### src/rtl/tl_ul_client_arbiter_if.sv
// TileLink-UL A/D channel bundle. The master modport is the requester side;
// the slave modport is the responder side.
interface tl_ul_if #(
    parameter int unsigned SRC_W  = 2,
    parameter int unsigned ADDR_W = 32,
    parameter int unsigned DATA_W = 32
);
    logic                  a_valid;
    logic                  a_ready;
    logic [2:0]            a_opcode;
    logic [2:0]            a_param;
    logic [2:0]            a_size;
    logic [SRC_W-1:0]      a_source;
    logic [ADDR_W-1:0]     a_address;
    logic [DATA_W/8-1:0]   a_mask;
    logic [DATA_W-1:0]     a_data;

    logic                  d_valid;
    logic                  d_ready;
    logic [2:0]            d_opcode;
    logic [1:0]            d_param;
    logic [2:0]            d_size;
    logic [SRC_W-1:0]      d_source;
    logic                  d_denied;
    logic                  d_corrupt;
    logic [DATA_W-1:0]     d_data;

    modport master (
        output a_valid, a_opcode, a_param, a_size, a_source, a_address, a_mask, a_data,
        input  a_ready,
        input  d_valid, d_opcode, d_param, d_size, d_source, d_denied, d_corrupt, d_data,
        output d_ready
    );

    modport slave (
        input  a_valid, a_opcode, a_param, a_size, a_source, a_address, a_mask, a_data,
        output a_ready,
        output d_valid, d_opcode, d_param, d_size, d_source, d_denied, d_corrupt, d_data,
        input  d_ready
    );
endinterface

### src/rtl/tl_ul_client_arbiter.sv
// Two-client TileLink-UL arbiter: round-robin A grant locked across Put bursts,
// client index prepended to the source, D routed back by that bit, per-client in-flight cap.
module tl_ul_client_arbiter #(
    parameter int unsigned SRC_W        = 2,
    parameter int unsigned ADDR_W       = 32,
    parameter int unsigned DATA_W       = 32,
    parameter int unsigned MAX_SIZE     = 6,
    parameter int unsigned MAX_INFLIGHT = 4
) (
    input  logic   clock,
    input  logic   reset,
    tl_ul_if.slave  c0,
    tl_ul_if.slave  c1,
    tl_ul_if.master m
);
    localparam int unsigned BEAT_LG = $clog2(DATA_W / 8);
    localparam int unsigned CNT_W   = 9;

    if (MAX_INFLIGHT < 1 || MAX_INFLIGHT > 15) begin : g_bad_inflight
        $error("MAX_INFLIGHT must be in 1..15");
    end
    if (MAX_SIZE > 7) begin : g_bad_size
        $error("MAX_SIZE must fit the 3-bit size field");
    end

    typedef enum logic [0:0] {StIdle, StLocked} state_e;

    state_e           state_q, state_d;
    logic             owner_q, owner_d;
    logic             rr_pri_q, rr_pri_d;
    logic [CNT_W-1:0] remaining_q, remaining_d;
    logic [CNT_W-1:0] d_cnt_q, d_cnt_d;
    logic [3:0]       inflight0_q, inflight0_d;
    logic [3:0]       inflight1_q, inflight1_d;

    logic             elig0, elig1;
    logic             gnt_valid, gnt_idx;
    logic             a_fire, d_fire, d_sel, d_first, d_last;
    logic             inc0, inc1, dec0, dec1;
    logic [CNT_W-1:0] a_beats, d_beats;

    function automatic logic [CNT_W-1:0] beat_count(input logic [2:0] size, input logic multi);
        if (multi && size > 3'(BEAT_LG)) begin
            return CNT_W'(1) << (size - 3'(BEAT_LG));
        end
        return CNT_W'(1);
    endfunction

    // Grant is combinational so an eligible request passes with no added latency.
    always_comb begin
        elig0     = c0.a_valid && (inflight0_q < 4'(MAX_INFLIGHT));
        elig1     = c1.a_valid && (inflight1_q < 4'(MAX_INFLIGHT));
        gnt_valid = 1'b0;
        gnt_idx   = 1'b0;
        if (state_q == StLocked) begin
            gnt_valid = 1'b1;
            gnt_idx   = owner_q;
        end else if (elig0 && elig1) begin
            gnt_valid = 1'b1;
            gnt_idx   = rr_pri_q;
        end else if (elig0) begin
            gnt_valid = 1'b1;
            gnt_idx   = 1'b0;
        end else if (elig1) begin
            gnt_valid = 1'b1;
            gnt_idx   = 1'b1;
        end
    end

    always_comb begin
        m.a_valid  = 1'b0;
        c0.a_ready = 1'b0;
        c1.a_ready = 1'b0;
        if (gnt_idx) begin
            m.a_opcode  = c1.a_opcode;
            m.a_param   = c1.a_param;
            m.a_size    = c1.a_size;
            m.a_source  = {1'b1, c1.a_source};
            m.a_address = c1.a_address;
            m.a_mask    = c1.a_mask;
            m.a_data    = c1.a_data;
        end else begin
            m.a_opcode  = c0.a_opcode;
            m.a_param   = c0.a_param;
            m.a_size    = c0.a_size;
            m.a_source  = {1'b0, c0.a_source};
            m.a_address = c0.a_address;
            m.a_mask    = c0.a_mask;
            m.a_data    = c0.a_data;
        end
        if (gnt_valid) begin
            if (gnt_idx) begin
                m.a_valid  = c1.a_valid;
                c1.a_ready = m.a_ready;
            end else begin
                m.a_valid  = c0.a_valid;
                c0.a_ready = m.a_ready;
            end
        end
    end

    assign d_sel       = m.d_source[SRC_W];
    assign c0.d_valid  = m.d_valid && !d_sel;
    assign c1.d_valid  = m.d_valid && d_sel;
    assign m.d_ready   = d_sel ? c1.d_ready : c0.d_ready;

    assign c0.d_opcode  = m.d_opcode;
    assign c0.d_param   = m.d_param;
    assign c0.d_size    = m.d_size;
    assign c0.d_source  = m.d_source[SRC_W-1:0];
    assign c0.d_denied  = m.d_denied;
    assign c0.d_corrupt = m.d_corrupt;
    assign c0.d_data    = m.d_data;
    assign c1.d_opcode  = m.d_opcode;
    assign c1.d_param   = m.d_param;
    assign c1.d_size    = m.d_size;
    assign c1.d_source  = m.d_source[SRC_W-1:0];
    assign c1.d_denied  = m.d_denied;
    assign c1.d_corrupt = m.d_corrupt;
    assign c1.d_data    = m.d_data;

    always_comb begin
        state_d     = state_q;
        owner_d     = owner_q;
        rr_pri_d    = rr_pri_q;
        remaining_d = remaining_q;
        d_cnt_d     = d_cnt_q;

        a_fire  = m.a_valid && m.a_ready;
        a_beats = beat_count(m.a_size, m.a_opcode <= 3'd1);
        if (a_fire) begin
            if (state_q == StIdle) begin
                rr_pri_d = ~gnt_idx;
                if (a_beats > CNT_W'(1)) begin
                    state_d     = StLocked;
                    owner_d     = gnt_idx;
                    remaining_d = a_beats - CNT_W'(1);
                end
            end else begin
                remaining_d = remaining_q - CNT_W'(1);
                if (remaining_q == CNT_W'(1)) begin
                    state_d = StIdle;
                end
            end
        end
        // Only the first beat of a request counts against the client's budget.
        inc0 = a_fire && (state_q == StIdle) && !gnt_idx;
        inc1 = a_fire && (state_q == StIdle) && gnt_idx;

        d_fire  = m.d_valid && m.d_ready;
        d_beats = beat_count(m.d_size, m.d_opcode == 3'd1);
        d_first = (d_cnt_q == '0);
        d_last  = (d_cnt_q == CNT_W'(1)) || (d_first && d_beats == CNT_W'(1));
        if (d_fire) begin
            d_cnt_d = d_first ? d_beats - CNT_W'(1) : d_cnt_q - CNT_W'(1);
        end
        dec0 = d_fire && d_last && !d_sel;
        dec1 = d_fire && d_last && d_sel;

        inflight0_d = inflight0_q + 4'(inc0) - 4'(dec0);
        inflight1_d = inflight1_q + 4'(inc1) - 4'(dec1);
    end

    always_ff @(posedge clock) begin
        if (reset) begin
            state_q     <= StIdle;
            owner_q     <= 1'b0;
            rr_pri_q    <= 1'b0;
            remaining_q <= '0;
            d_cnt_q     <= '0;
            inflight0_q <= '0;
            inflight1_q <= '0;
        end else begin
            state_q     <= state_d;
            owner_q     <= owner_d;
            rr_pri_q    <= rr_pri_d;
            remaining_q <= remaining_d;
            d_cnt_q     <= d_cnt_d;
            inflight0_q <= inflight0_d;
            inflight1_q <= inflight1_d;
        end
    end
endmodule

### src/flat_wrapper.sv
// flat-port wrapper written by rule: the top's interface ports become plain ports
module tl_ul_client_arbiter_flat 
#(
    parameter int unsigned SRC_W        = 2,
    parameter int unsigned ADDR_W       = 32,
    parameter int unsigned DATA_W       = 32,
    parameter int unsigned MAX_SIZE     = 6,
    parameter int unsigned MAX_INFLIGHT = 4
)
  (clock, reset, c0_a_valid, c0_a_opcode, c0_a_param, c0_a_size, c0_a_source, c0_a_address, c0_a_mask, c0_a_data, c0_a_ready, c0_d_valid, c0_d_opcode, c0_d_param, c0_d_size, c0_d_source, c0_d_denied, c0_d_corrupt, c0_d_data, c0_d_ready, c1_a_valid, c1_a_opcode, c1_a_param, c1_a_size, c1_a_source, c1_a_address, c1_a_mask, c1_a_data, c1_a_ready, c1_d_valid, c1_d_opcode, c1_d_param, c1_d_size, c1_d_source, c1_d_denied, c1_d_corrupt, c1_d_data, c1_d_ready, m_a_valid, m_a_opcode, m_a_param, m_a_size, m_a_source, m_a_address, m_a_mask, m_a_data, m_a_ready, m_d_valid, m_d_opcode, m_d_param, m_d_size, m_d_source, m_d_denied, m_d_corrupt, m_d_data, m_d_ready);
  tl_ul_if #(.SRC_W(SRC_W), .ADDR_W(ADDR_W), .DATA_W(DATA_W)) c0_i ();
  tl_ul_if #(.SRC_W(SRC_W), .ADDR_W(ADDR_W), .DATA_W(DATA_W)) c1_i ();
  tl_ul_if #(.SRC_W(SRC_W), .ADDR_W(ADDR_W), .DATA_W(DATA_W)) m_i ();
  input  logic clock;
  input  logic reset;
  input wire logic [$bits(c0_i.a_valid)-1:0] c0_a_valid;
  input wire logic [$bits(c0_i.a_opcode)-1:0] c0_a_opcode;
  input wire logic [$bits(c0_i.a_param)-1:0] c0_a_param;
  input wire logic [$bits(c0_i.a_size)-1:0] c0_a_size;
  input wire logic [$bits(c0_i.a_source)-1:0] c0_a_source;
  input wire logic [$bits(c0_i.a_address)-1:0] c0_a_address;
  input wire logic [$bits(c0_i.a_mask)-1:0] c0_a_mask;
  input wire logic [$bits(c0_i.a_data)-1:0] c0_a_data;
  output wire logic [$bits(c0_i.a_ready)-1:0] c0_a_ready;
  output wire logic [$bits(c0_i.d_valid)-1:0] c0_d_valid;
  output wire logic [$bits(c0_i.d_opcode)-1:0] c0_d_opcode;
  output wire logic [$bits(c0_i.d_param)-1:0] c0_d_param;
  output wire logic [$bits(c0_i.d_size)-1:0] c0_d_size;
  output wire logic [$bits(c0_i.d_source)-1:0] c0_d_source;
  output wire logic [$bits(c0_i.d_denied)-1:0] c0_d_denied;
  output wire logic [$bits(c0_i.d_corrupt)-1:0] c0_d_corrupt;
  output wire logic [$bits(c0_i.d_data)-1:0] c0_d_data;
  input wire logic [$bits(c0_i.d_ready)-1:0] c0_d_ready;
  input wire logic [$bits(c1_i.a_valid)-1:0] c1_a_valid;
  input wire logic [$bits(c1_i.a_opcode)-1:0] c1_a_opcode;
  input wire logic [$bits(c1_i.a_param)-1:0] c1_a_param;
  input wire logic [$bits(c1_i.a_size)-1:0] c1_a_size;
  input wire logic [$bits(c1_i.a_source)-1:0] c1_a_source;
  input wire logic [$bits(c1_i.a_address)-1:0] c1_a_address;
  input wire logic [$bits(c1_i.a_mask)-1:0] c1_a_mask;
  input wire logic [$bits(c1_i.a_data)-1:0] c1_a_data;
  output wire logic [$bits(c1_i.a_ready)-1:0] c1_a_ready;
  output wire logic [$bits(c1_i.d_valid)-1:0] c1_d_valid;
  output wire logic [$bits(c1_i.d_opcode)-1:0] c1_d_opcode;
  output wire logic [$bits(c1_i.d_param)-1:0] c1_d_param;
  output wire logic [$bits(c1_i.d_size)-1:0] c1_d_size;
  output wire logic [$bits(c1_i.d_source)-1:0] c1_d_source;
  output wire logic [$bits(c1_i.d_denied)-1:0] c1_d_denied;
  output wire logic [$bits(c1_i.d_corrupt)-1:0] c1_d_corrupt;
  output wire logic [$bits(c1_i.d_data)-1:0] c1_d_data;
  input wire logic [$bits(c1_i.d_ready)-1:0] c1_d_ready;
  output wire logic [$bits(m_i.a_valid)-1:0] m_a_valid;
  output wire logic [$bits(m_i.a_opcode)-1:0] m_a_opcode;
  output wire logic [$bits(m_i.a_param)-1:0] m_a_param;
  output wire logic [$bits(m_i.a_size)-1:0] m_a_size;
  output wire logic [$bits(m_i.a_source)-1:0] m_a_source;
  output wire logic [$bits(m_i.a_address)-1:0] m_a_address;
  output wire logic [$bits(m_i.a_mask)-1:0] m_a_mask;
  output wire logic [$bits(m_i.a_data)-1:0] m_a_data;
  input wire logic [$bits(m_i.a_ready)-1:0] m_a_ready;
  input wire logic [$bits(m_i.d_valid)-1:0] m_d_valid;
  input wire logic [$bits(m_i.d_opcode)-1:0] m_d_opcode;
  input wire logic [$bits(m_i.d_param)-1:0] m_d_param;
  input wire logic [$bits(m_i.d_size)-1:0] m_d_size;
  input wire logic [$bits(m_i.d_source)-1:0] m_d_source;
  input wire logic [$bits(m_i.d_denied)-1:0] m_d_denied;
  input wire logic [$bits(m_i.d_corrupt)-1:0] m_d_corrupt;
  input wire logic [$bits(m_i.d_data)-1:0] m_d_data;
  output wire logic [$bits(m_i.d_ready)-1:0] m_d_ready;
  assign c0_i.a_valid = c0_a_valid;
  assign c0_i.a_opcode = c0_a_opcode;
  assign c0_i.a_param = c0_a_param;
  assign c0_i.a_size = c0_a_size;
  assign c0_i.a_source = c0_a_source;
  assign c0_i.a_address = c0_a_address;
  assign c0_i.a_mask = c0_a_mask;
  assign c0_i.a_data = c0_a_data;
  assign c0_a_ready = c0_i.a_ready;
  assign c0_d_valid = c0_i.d_valid;
  assign c0_d_opcode = c0_i.d_opcode;
  assign c0_d_param = c0_i.d_param;
  assign c0_d_size = c0_i.d_size;
  assign c0_d_source = c0_i.d_source;
  assign c0_d_denied = c0_i.d_denied;
  assign c0_d_corrupt = c0_i.d_corrupt;
  assign c0_d_data = c0_i.d_data;
  assign c0_i.d_ready = c0_d_ready;
  assign c1_i.a_valid = c1_a_valid;
  assign c1_i.a_opcode = c1_a_opcode;
  assign c1_i.a_param = c1_a_param;
  assign c1_i.a_size = c1_a_size;
  assign c1_i.a_source = c1_a_source;
  assign c1_i.a_address = c1_a_address;
  assign c1_i.a_mask = c1_a_mask;
  assign c1_i.a_data = c1_a_data;
  assign c1_a_ready = c1_i.a_ready;
  assign c1_d_valid = c1_i.d_valid;
  assign c1_d_opcode = c1_i.d_opcode;
  assign c1_d_param = c1_i.d_param;
  assign c1_d_size = c1_i.d_size;
  assign c1_d_source = c1_i.d_source;
  assign c1_d_denied = c1_i.d_denied;
  assign c1_d_corrupt = c1_i.d_corrupt;
  assign c1_d_data = c1_i.d_data;
  assign c1_i.d_ready = c1_d_ready;
  assign m_a_valid = m_i.a_valid;
  assign m_a_opcode = m_i.a_opcode;
  assign m_a_param = m_i.a_param;
  assign m_a_size = m_i.a_size;
  assign m_a_source = m_i.a_source;
  assign m_a_address = m_i.a_address;
  assign m_a_mask = m_i.a_mask;
  assign m_a_data = m_i.a_data;
  assign m_i.a_ready = m_a_ready;
  assign m_i.d_valid = m_d_valid;
  assign m_i.d_opcode = m_d_opcode;
  assign m_i.d_param = m_d_param;
  assign m_i.d_size = m_d_size;
  assign m_i.d_source = m_d_source;
  assign m_i.d_denied = m_d_denied;
  assign m_i.d_corrupt = m_d_corrupt;
  assign m_i.d_data = m_d_data;
  assign m_d_ready = m_i.d_ready;
  tl_ul_client_arbiter #(.SRC_W(SRC_W), .ADDR_W(ADDR_W), .DATA_W(DATA_W), .MAX_SIZE(MAX_SIZE), .MAX_INFLIGHT(MAX_INFLIGHT)) u_core (.clock(clock), .reset(reset), .c0(c0_i), .c1(c1_i), .m(m_i));
endmodule
### config.mk
export PLATFORM = asap7
export DESIGN_NAME = tl_ul_client_arbiter_flat
export DESIGN_NICKNAME = d
export VERILOG_FILES = /design/src/rtl/tl_ul_client_arbiter_if.sv /design/src/rtl/tl_ul_client_arbiter.sv /design/src/flat_wrapper.sv
export SDC_FILE = /design/constraint.sdc
export NUM_CORES = 1
export LEC_CHECK = 0
export ABC_AREA = 1
export BUFFER_PORTS_ARGS = -buffer_cell BUFx2_ASAP7_75t_R
export CORE_AREA = 1 1 12.1 12.3
export CORNER = TC
export CTS_CLUSTER_DIAMETER = 8
export DETAILED_ROUTE_END_ITERATION = 8
export DIE_AREA = 0 0 13.1 13.3
export PLACE_DENSITY = 0.75
export SETUP_SLACK_MARGIN = 50.0
export SLEW_MARGIN = 30
export SYNTH_ARGS = -nofsm -noshare
export SYNTH_HDL_FRONTEND = slang
export SYNTH_SLANG_ARGS = --single-unit
### constraint.sdc
# times in ps, capacitances in fF
create_clock -name clock -period 370 [get_ports clock]
set_clock_uncertainty 15 [all_clocks]
set_input_delay 74 -clock clock [delete_from_list [all_inputs] [get_ports clock]]
set_output_delay 74 -clock clock [all_outputs]
set_load 0.5 [all_outputs]
==> summary.txt, run 1 <==
Run status
  – Status: finished with violations
  – Failing checks: negative setup slack

Global routing
  – GRT Max-Usage Layer: M2
  – Total gr overflow: 0
  – M3 GRT Util: 0.183
  – Number of global-route vias before repair: 4,573
  – M4 usage: 0.0747
  – Global-route wire length before repair: 2340 um
  – M2 Usage GRT: 0.193
  – All-layer global routing usage: 0.105
  – Largest net degree at the start of global routing: 25

Logic synthesis
  – Synth top area share: 0.188
  – Gate Count Post-Synth: 446
  – Seq/Total Area, Yosys: 0.125
  – YS warnings: 1
  – Ys flop type: DFFHQNx1
  – Asr flop ratio synth: 0
  – Synthesized area: 42.0 sq um
  – Count leader, synth: BUFx2
  – Syn Area/Cell: 0.0941 sq um
  – #FFs+latches synth: 18
  – Top area cells in the synthesized netlist: BUFx2, AND2x2, AO21x1, DFFHQNx1, NAND2x1
  – Most instantiated cells after synthesis: BUFx2, AND2x2, AO21x1
  – Synth cell types: 24
  – Synth area leader: BUFx2

Finish
  – Share of cells above drive strength 1: 0.665
  – Post-Layout Cell Count: 741
  – Area Growth Syn to Fin: 68.1%
  – Diodes inserted: 0
  – Fin nets: 870

Power
  – Gate power share: 0.707
  – Pint: 233 uW
  – Pwr Total: 344 uW
  – Sw power: 112 uW
  – Register share of total power: 0.183
  – Clock share of power: 0.110
  – Cell Pwr Density: 4880 nW/um^2
  – Sw Share: 0.324
  – Leak: 0.0730 uW
  – Max VDD drop: 2.49 mV

Setup path
  – Crit Path Category: reg -> out
  – CP endpoint kind: output pin
  – Critical path's largest stage delay: 60 ps
  – Crit-path cells: BUFx3 -> BUFx6f -> NAND3x2 -> OAI21x1 -> BUFx6f -> NAND2x1 -> NAND2x1 -> INVx1 -> BUFx3
  – Worst-path fanout max: 7
  – Crit path launch type: flip-flop
  – Critical path data arrival time: 299 ps
  – Critical Path RT: 281 ps
  – Slowest CP cell: DFFHQNx1

Timing
  – Unrepaired setup endpoints after global routing: yes
  – Final Max Slew Viols: 0
  – Setup Viol. Count Final: 83
  – Final period util: 1.05
  – Max Fclk: 2.58 GHz
  – Final worst setup slack: -18.1 ps
  – Final worst path period need: 388 ps
  – Least-Margin Pin Slew: 79.1 ps
  – Relative slew slack: 0.753
  – Hold Fails Final Rpt: 0

Clocking
  – Root Driver: BUFx4
  – Hold buffers post-CTS: 0
  – Num CTS Buffers: 3
  – CTS Sinks: 18
  – H-tree Lvls: 1
  – CTS tree: built
  – Worst skew pair latency: 51 ps
  – Clk pin slew, worst setup/hold paths: 21 ps
  – Maximum root-to-sink buffer count: 2

Floorplan
  – DIE AREA: 174 sq um
  – DIE WIDTH: 13.1 um
  – Core Box Area: 123 sq um
  – Cell Rows: 41
  – Die H: 13.3 um
  – Initial core utilization: 0.343
  – Io pins: 383

Detailed routing
  – DRT Wirelength: 1670 um
  – Via count: 4,619
  – Remaining antenna violation count after routing: 0
  – Avg WL per Cell: 2.26 um
  – Via density per instance: 6.23
  – Pre-antenna DRT Iters: 3
  – DRC: 0
  – Number of DRC markers in iteration 0: 32

Worst hold path
  – Worst hold path class: in -> reg

Placement
  – RePlAce Congestion: 0.569
  – Count of buffers from port buffering: 244
  – Cell Count Post-Placement: 682
  – Post-detail-place hpwl: 1280 um

Flow run
  – Max-cap violations: 0
## path summary, 6_finish.rpt
path | slack [ps] | startpoint | endpoint | cells past startpoint
min | 39 | reset | u_core.inflight0_q[2]$_SDFF_PP0_ | 2
min reg2reg | 44 | u_core.remaining_q[7]$_SDFFE_PP0P_ | u_core.remaining_q[7]$_SDFFE_PP0P_ | 1
max reg2reg | -1 | u_core.state_q$_SDFFE_PP0P_ | u_core.remaining_q[4]$_SDFFE_PP0P_ | 15
max | -18 | u_core.state_q$_SDFFE_PP0P_ | m_a_size[2] | 9
## cell type report
| type | count | area (sq um) |
|---|---|---|
| inverters | 33 | 1.60 |
| flip-flops and latches | 18 | 5.25 |
| repair buffers | 318 | 29.3 |
| fillers | 569 | 52.0 |
| well taps | 82 | 2.39 |
| tie cells | 2 | 0.0875 |
| clock buffers | 4 | 0.423 |
| multi-input cells | 284 | 31.5 |
## cell usage in the layout (no fill, tap or decap), types with 6 or more instances in the layout
cell      synthesis  routed
DFFHQNx1         18      18
NOR2x1           29      26
AO21x1           80      80
AND2x4            0      62
BUFx3             1     112
OAI21x1          19      19
BUFx6f            0      22
NAND2x1          33      22
INVx1            31      29
AND2x2           84      22
BUFx2           108     167
AOI21x1          16      16
BUFx12f           1      15
NOR2x2            3       6
NAND2x2           4      15
## worst max-delay path, delay by kind of cell, from the launching register on
| kind | cells | cell delay [ps] |
|---|---|---|
| AOI/OAI and AO/OA | 1 | 28 |
| buffers and inverters | 5 | 112 |
| and+or+nand+nor | 3 | 41 |
| DFF | 1 | 60 |
## power by group through the flow
stage | combinational (uW) | clock [uW] | sequential (uW)
floorplan | 130 | 0 | 65.2
global placement | 183 | 0 | 65.4
detailed placement | 185 | 0 | 65.5
CTS | 223 | 38.0 | 63.1
global route | 253 | 39.5 | 63.2
finish | 244 | 37.7 | 63.1
## cells by family after synthesis
group           Yosys count  synth area share
flops                    18             0.125
compound gates          121             0.280
other cells               1           0.00104
simple gates            162             0.357
xor+xnor                  1           0.00382
buf+inv                 143             0.233
## metal layers
layer | part of all wire | vias to the layer above | wire [um]
M1 | - | 1749 | -
M2 | 0.28 | 2217 | 476
M3 | 0.40 | 364 | 666
M4 | 0.19 | 225 | 314
M5 | 0.11 | 64 | 183
M6 | 0.019 | 0 | 32
M7 | 0 | - | 0
## flip-flops by register name (all words and copies together) (netlist names)
register,flops
u_core.remaining_q,9
u_core.inflight0_q,3
u_core.inflight1_q,3
u_core.owner_q,1
u_core.rr_pri_q,1
u_core.state_q,1
## timing repair
action | in CTS | in global routing
hold endpoints to repair | 0 | 0
endpoints found under the setup margin | 97 | 100
pin swaps | 42 | 27
setup buffers | 30 | 17
cloned | 8 | 0
resized for setup | 110 | 55
## per-stage QoR
step,worst slack (ps),util,setup TNS (ps),instance area [sq um],hold WS (ps)
final,-18.1,0.576,-1011,70.6,39.2
after global routing,-29.2,0.576,-1934,70.6,40.1
after detailed placement,-4.18,0.482,-15.4,59.0,44.9
after floorplan,25.4,-,0,45.9,41.5
after global placement,-1.03,0.482,-1.75,59.0,42.7
after CTS,-15.3,0.546,-921,66.9,38.5
Power figures use the tool's default switching activity.
==> inputs of run 2 (changes only) <==
--- a/config.mk
+++ b/config.mk
@@ -6,7 +6,8 @@
 export NUM_CORES = 1
 export LEC_CHECK = 0
 export ABC_AREA = 1
-export BUFFER_PORTS_ARGS = -buffer_cell BUFx2_ASAP7_75t_R
+export BUFFER_PORTS_ARGS = -buffer_cell BUFx4_ASAP7_75t_R
+export CAP_MARGIN = 20
 export CORE_AREA = 1 1 12.1 12.3
 export CORNER = TC
 export CTS_CLUSTER_DIAMETER = 8
==> constraint.sdc (replaced) <==
# times in ps, capacitances in fF
create_clock -name clock -period 370 [get_ports clock]
set_clock_uncertainty 15 [all_clocks]
set_input_delay 18.5 -clock clock [delete_from_list [all_inputs] [get_ports clock]]
set_output_delay 18.5 -clock clock [all_outputs]
set_load 0.5 [all_outputs]
==> run 2 against run 1 <==
Against the previous run: power shrank 5.3%; critical path depth shrank 1; the run now ends clean; design area shrank 3.3%; hold slack lost 36 ps; non-clock buffer count shrank 33; register-to-register slack gained 39 ps; largest cell class is now buffers; maximum frequency grew 15%; die area is the same.
==> summary.txt, run 2 (synthesis results as in run 1) <==
Floorplan
  – Initial core utilization: 0.343 (unchanged)
  – Io pins: 383 (unchanged)
  – DIE WIDTH: 13.1 um (unchanged)
  – Cell Rows: 41 (unchanged)
  – DIE AREA: 174 sq um (unchanged)
  – Core Box Area: 123 sq um (unchanged)
  – Die H: 13.3 um (unchanged)

Worst hold path
  – Hold Startpoint: reset
  – Worst Hold Depth: 5 (+3)
  – Worst Hold End: u_core.remaining_q[6]$_SDFFE_PP0P_
  – Worst hold path class: in -> reg

Finish
  – Largest reg by FF count: u_core.remaining_q
  – Area Growth Syn to Fin: 62.5%
  – Most frequent cells in the layout: BUFx4, AO21x1, AND2x2
  – Diodes inserted: 0 (unchanged)
  – Top flop regs: u_core.remaining_q x9, u_core.inflight0_q x3, u_core.inflight1_q x3
  – Commonest non-fill, non-tap cell in the layout: BUFx4
  – Design area: 68.2 sq um (-3.3%)
  – Max reg flops: 9 (unchanged)
  – Fin nets: 837 (-3.8%)
  – Register area: 5.25 sq um (unchanged)
  – Share of cells above drive strength 1: 0.641 (-0.0241)
  – Fillers: 636 (+12%)
  – Multi-input gate area: 27.9 sq um (-11%)

Clocking
  – Maximum root-to-sink buffer count: 2 (unchanged)
  – Clk pin slew, worst setup/hold paths: 21 ps (about the same)
  – CTS Sinks: 18 (unchanged)
  – Root Driver: BUFx4
  – H-tree Lvls: 1 (unchanged)
  – CTS tree: built
  – Worst skew pair latency: 52 ps (about the same)
  – Num CTS Buffers: 3 (unchanged)

Detailed routing
  – Pre-antenna DRT Iters: 3 (unchanged)
  – Number of DRC markers in iteration 0: 65 (+100%)
  – Via density per instance: 6.35 (+1.8%)
  – DRT Wirelength: 1700 um (+1.3%)
  – Avg WL per Cell: 2.39 um (+6.0%)
  – Remaining antenna violation count after routing: 0 (unchanged)
  – DRC: 0 (unchanged)
  – Via count: 4,493 (-2.7%)

Timing
  – Setup Viol. Count Final: 0 (-100%)
  – Final period util: 0.909 (-0.140)
  – Max Fclk: 2.97 GHz (+15%)
  – Relative slew slack: 0.762 (+0.00915)
  – Unrepaired setup endpoints after global routing: yes
  – Final worst setup slack: 33.8 ps (+51.8 ps)
  – Final Max Slew Viols: 0 (unchanged)
  – Total negative setup slack: 0 ps (+1011 ps)
  – Final worst path period need: 336 ps (-51.8 ps)
  – Least-Margin Pin Slew: 76.2 ps (-2.93 ps)
  – Hold Fails Final Rpt: 0 (unchanged)

Setup path
  – Reg2reg end: u_core.owner_q$_SDFFE_PP0P_
  – Crit Path Category: reg -> out
  – Delay-heaviest family, CP: buffers and inverters
  – Worst-path fanout max: 13 (+6)
  – Critical path data arrival time: 303 ps (+4 ps)
  – R2R cell count: 13 (-2)
  – CP endpoint kind: output pin
  – Worst path bufs/invs: 4 (-1)
  – Slowest CP cell: DFFHQNx1
  – Critical path's largest stage delay: 66 ps (+6 ps)
  – Crit-path cells: BUFx3 -> NOR2x2 -> AOI21x1 -> BUFx6f -> BUFx12f -> AND2x2 -> AO21x1 -> BUFx4
  – Crit path launch type: flip-flop
  – Reg2Reg Setup Slack: 39 ps (+39 ps)
  – Critical Path RT: 337 ps (+55 ps)
  – FF-to-FF Start: u_core.state_q$_SDFFE_PP0P_

Power
  – Leak: 0.0698 uW (-4.3%)
  – Pwr Total: 326 uW (-5.3%)
  – Cell Pwr Density: 4780 nW/um^2 (-2.0%)
  – Max VDD drop: 1.98 mV (-20%)

Global routing
  – All-layer global routing usage: 0.110 (+0.00420)
  – Number of global-route vias before repair: 4,314 (-5.7%)
  – Total gr overflow: 0 (unchanged)
  – Global-route wire length before repair: 2390 um (+2.3%)
  – Largest net degree at the start of global routing: 25 (unchanged)

Placement
  – Placed Area: 62.1 sq um (+5.2%)
  – RePlAce Congestion: 0.570 (+0.11%)
  – Worst slack at placement: 0.117 ps (+4.29 ps)
  – Post-detail-place hpwl: 1380 um (+7.9%)
  – Count of buffers from port buffering: 244 (unchanged)

Run status
  – Status: finished clean

Flow run
  – Max-cap violations: 0 (unchanged)
-- run 2: cell types whose count changed in the layout (fill, tap and decap cells not counted), sizes merged --
cell / delta
BUF: -33
-- run 2: cell type report --
| type | instances | area share |
|---|---|---|
| repair buffers | 285 | 0.448 |
| multi-input cells | 284 | 0.409 |
| flip-flops and latches | 18 | 0.0770 |
| well taps | 82 | 0.0351 |
| inverters | 33 | 0.0235 |
| clock buffers | 4 | 0.00620 |
| tie cells | 2 | 0.00128 |
-- run 2: worst register-to-register path, stage by stage, from the launching register on --
cell      delay, ps
DFFHQNx1         66
BUFx3            30
NOR2x2           14
INVx2            10
OAI21x1          13
BUFx6f           28
BUFx6f           19
NAND2x2           9
AOI21x1          23
NAND2x1          25
BUFx6f           28
NOR2x2           16
NAND2x1          12
AOI21x1          12
-- run 2: repair_timing --
action	CTS	global route
setup buffers	18	4
cloned	7	0
hold buffers	2	0
gates resized for setup	58	8
setup endpoints to repair	98	96
hold endpoints to repair	11	0
pin swaps	11	6
-- run 2: how the worst max path moves through the flow --
stage                                               endpoint  cells after the start                             start
after floorplan           u_core.remaining_q[6]$_SDFFE_PP0P_                     11       u_core.state_q$_SDFFE_PP0P_
after global placement    u_core.remaining_q[4]$_SDFFE_PP0P_                     10  u_core.inflight0_q[2]$_SDFF_PP0_
after detailed placement  u_core.remaining_q[3]$_SDFFE_PP0P_                     10  u_core.inflight0_q[2]$_SDFF_PP0_
after CTS                                    m_a_address[11]                      8       u_core.state_q$_SDFFE_PP0P_
after global routing                            m_a_data[31]                      8       u_core.state_q$_SDFFE_PP0P_
final                                            m_a_data[8]                      8       u_core.state_q$_SDFFE_PP0P_
-- run 2: power breakdown --
group / switching, uW / leakage [uW] / internal [uW] / total [uW]
clock: 18.7 / 0.000495 / 19.6 / 38.4
sequential: 2.31 / 0.00396 / 60.8 / 63.1
combinational: 79.0 / 0.0654 / 145 / 225
-- run 2: routing by layer --
layer | GRT usage | vias up | wire length (um)
M7 | 0 | - | 0
M6 | 0.00404 | 4 | 6
M5 | 0.0707 | 23 | 212
M4 | 0.0864 | 272 | 343
M3 | 0.189 | 415 | 653
M2 | 0.200 | 2095 | 478
M1 | - | 1684 | -
-- run 2: metrics by stage --
| stage | hold WS (ps) | cells | util |
|---|---|---|---|
| after global routing | 2.45 | 708 | 0.557 |
| after floorplan | 11.5 | 447 | - |
| after global placement | 22.0 | 673 | 0.507 |
| after detailed placement | 22.0 | 673 | 0.507 |
| after CTS | 2.27 | 704 | 0.550 |
| final | 3.00 | 708 | 0.557 |
==> inputs of run 3 (changes only) <==
--- a/config.mk
+++ b/config.mk
@@ -7,13 +7,13 @@
 export LEC_CHECK = 0
 export ABC_AREA = 1
 export BUFFER_PORTS_ARGS = -buffer_cell BUFx4_ASAP7_75t_R
-export CAP_MARGIN = 20
-export CORE_AREA = 1 1 12.1 12.3
+export CORE_ASPECT_RATIO = 1.4
+export CORE_MARGIN = 2
+export CORE_UTILIZATION = 37
 export CORNER = TC
 export CTS_CLUSTER_DIAMETER = 8
 export DETAILED_ROUTE_END_ITERATION = 8
-export DIE_AREA = 0 0 13.1 13.3
-export PLACE_DENSITY = 0.75
+export PLACE_DENSITY = 0.8
 export SETUP_SLACK_MARGIN = 50.0
 export SLEW_MARGIN = 30
 export SYNTH_ARGS = -nofsm -noshare
==> run 3 against run 2 <==
Against the previous run: global-route usage decreased by 0.41 points; sequential cell count unchanged; wire length increased by 18%; first-iteration DRC count increased by 1.5%; non-clock buffer count increased by 7; largest cell class unchanged; sequential power about the same; count of clock-buffer cells in the layout decreased by 1.
==> summary.txt, run 3 (synthesis results as in run 1) <==
Finish
  – Most frequent cells in the layout: BUFx4, AND2x2, AO21x1
  – Area Growth Syn to Fin: 63.6%
  – Post-Layout Cell Count: 724 (+2.3%)
  – Multi-input gate area: 27.8 sq um (-0.42%)
  – Max reg flops: 9 (unchanged)
  – Largest reg by FF count: u_core.remaining_q
  – Diodes inserted: 0 (unchanged)
  – Top flop regs: u_core.remaining_q x9, u_core.inflight0_q x3, u_core.inflight1_q x3
  – Register area: 5.25 sq um (unchanged)
  – Fillers: 568 (-11%)
  – Commonest non-fill, non-tap cell in the layout: BUFx4
  – Fin nets: 844 (+0.84%)
  – Share of cells above drive strength 1: 0.649 (+0.00816)

Placement
  – RePlAce Congestion: 0.542 (-4.9%)
  – Cell Count Post-Placement: 684 (+1.6%)
  – Worst slack at placement: 11.4 ps (+11.3 ps)
  – Post-detail-place hpwl: 1680 um (+22%)
  – Count of buffers from port buffering: 244 (unchanged)

Flow run
  – Max-cap violations: 0 (unchanged)

Timing
  – Total negative setup slack: 0 ps (unchanged)
  – Setup Viol. Count Final: 0 (unchanged)
  – Final worst setup slack: 33.3 ps (-0.420 ps)
  – Unrepaired setup endpoints after global routing: yes
  – Hold Fails Final Rpt: 0 (unchanged)
  – Final worst path period need: 337 ps (+0.420 ps)
  – Final period util: 0.910 (+0.00113)
  – Max Fclk: 2.97 GHz (-0.12%)
  – Final Max Slew Viols: 0 (unchanged)
  – Least-Margin Pin Slew: 81.1 ps (+4.95 ps)
  – Relative slew slack: 0.746 (-0.0155)

Detailed routing
  – Wire length on M3: 765 um (+17%)
  – DRC: 0 (unchanged)
  – Number of DRC markers in iteration 0: 66 (+1.5%)
  – WL M2: 546 um (+14%)
  – M4 wire length: 432 um (+26%)
  – Remaining antenna violation count after routing: 0 (unchanged)
  – Via count: 4,462 (-0.69%)
  – Avg WL per Cell: 2.77 um (+16%)
  – Pre-antenna DRT Iters: 2 (-1)
  – DRT Wirelength: 2000 um (+18%)
  – Via density per instance: 6.16 (-2.9%)

Clocking
  – CTS tree: built
  – CTS Sinks: 18 (unchanged)
  – Root Driver: BUFx4
  – Clk pin slew, worst setup/hold paths: 21 ps (about the same)
  – Worst skew pair latency: 52 ps (about the same)
  – Num CTS Buffers: 3 (unchanged)
  – H-tree Lvls: 1 (unchanged)
  – Maximum root-to-sink buffer count: 2 (unchanged)

Floorplan
  – Initial core utilization: 0.379 (+0.0368)
  – Cell Rows: 46 (+12%)
  – DIE AREA: 216 sq um (+24%)
  – Io pins: 383 (unchanged)
  – Die H: 16.6 um (+25%)
  – Core Box Area: 111 sq um (-9.7%)
  – DIE WIDTH: 13.0 um (-0.76%)

Global routing
  – M3 GRT Util: 0.180 (-0.00928)
  – Total gr overflow: 0 (unchanged)
  – GRT Max-Usage Layer: M3
  – M4 usage: 0.0971 (+0.0107)
  – Number of global-route vias before repair: 4,416 (+2.4%)
  – Largest net degree at the start of global routing: 38 (+52%)
  – M2 Usage GRT: 0.173 (-0.0269)
  – All-layer global routing usage: 0.105 (-0.00405)
  – Global-route wire length before repair: 2790 um (+17%)

Setup path
  – Crit Path Category: reg -> out
  – CP endpoint kind: output pin
  – Critical Path RT: 337 ps (about the same)
  – Critical path data arrival time: 303 ps (about the same)
  – Crit path launch type: flip-flop
  – Reg2Reg Setup Slack: 37 ps (-2 ps)
  – Worst-path fanout max: 37 (+24)

Power
  – Leak: 0.0697 uW (-0.17%)
  – Max VDD drop: 1.29 mV (-35%)
  – Cell Pwr Density: 4720 nW/um^2 (-1.2%)

Worst hold path
  – Worst hold path class: in -> reg

Run status
  – Status: finished clean
run 3: worst paths after layout:
kind                                            from                                 end  depth (start not counted)
hold / removal                                 reset  u_core.remaining_q[6]$_SDFFE_PP0P_                          5
setup / recovery         u_core.state_q$_SDFFE_PP0P_                     m_a_address[30]                          9
setup reg to reg    u_core.inflight1_q[2]$_SDFF_PP0_         u_core.owner_q$_SDFFE_PP0P_                         13
hold reg to reg   u_core.remaining_q[7]$_SDFFE_PP0P_  u_core.remaining_q[7]$_SDFFE_PP0P_                          1
run 3: final cells by class:
class	count	share of cell area
repair buffers	292	0.451
multi-input cells	284	0.404
flip-flops and latches	18	0.0764
well taps	92	0.0391
inverters	33	0.0233
clock buffers	3	0.00446
tie cells	2	0.00127
run 3: through the flow:
stage | hold WS [ps] | cell area [sq um] | power (uW) | utilization
floorplan | 11.5 | 42.0 | 177 | -
global placement | 22.0 | 62.6 | 266 | 0.565
detailed placement | 22.0 | 62.6 | 268 | 0.565
CTS | 3.43 | 67.8 | 322 | 0.612
global route | 5.47 | 68.7 | 335 | 0.621
finish | 4.52 | 68.7 | 324 | 0.621
run 3: power breakdown:
part	total (uW)	switching, uW	internal (uW)
logic	228	81.2	147
registers	63.1	2.25	60.8
clock network	32.7	17.9	14.8
total	324	101	223
run 3: worst max-delay path: stages (launching register included):
cell and delay, ps:
DFFHQNx1 60, BUFx6f 26, INVx8 7, NOR2x2 10, AOI21x1 16, BUFx6f 26
BUFx12f 24, AND2x2 27, AO21x1 21, BUFx4 25
run 3: repair_timing:
action,in CTS,in global routing
endpoints found under the hold margin,11,0
hold buffers,2,0
setup buffers,23,5
pin swaps,23,11
gates cloned,7,0
endpoints found under the setup margin,98,95
gates resized for setup,38,11
run 3: per-layer routing:
layer / share of wire / up-vias
M2: 0.27 / 2130
M7: 0 / -
M4: 0.22 / 232
M5: 0.12 / 39
M1: - / 1697
M3: 0.38 / 364
M6: 0.0055 / 0
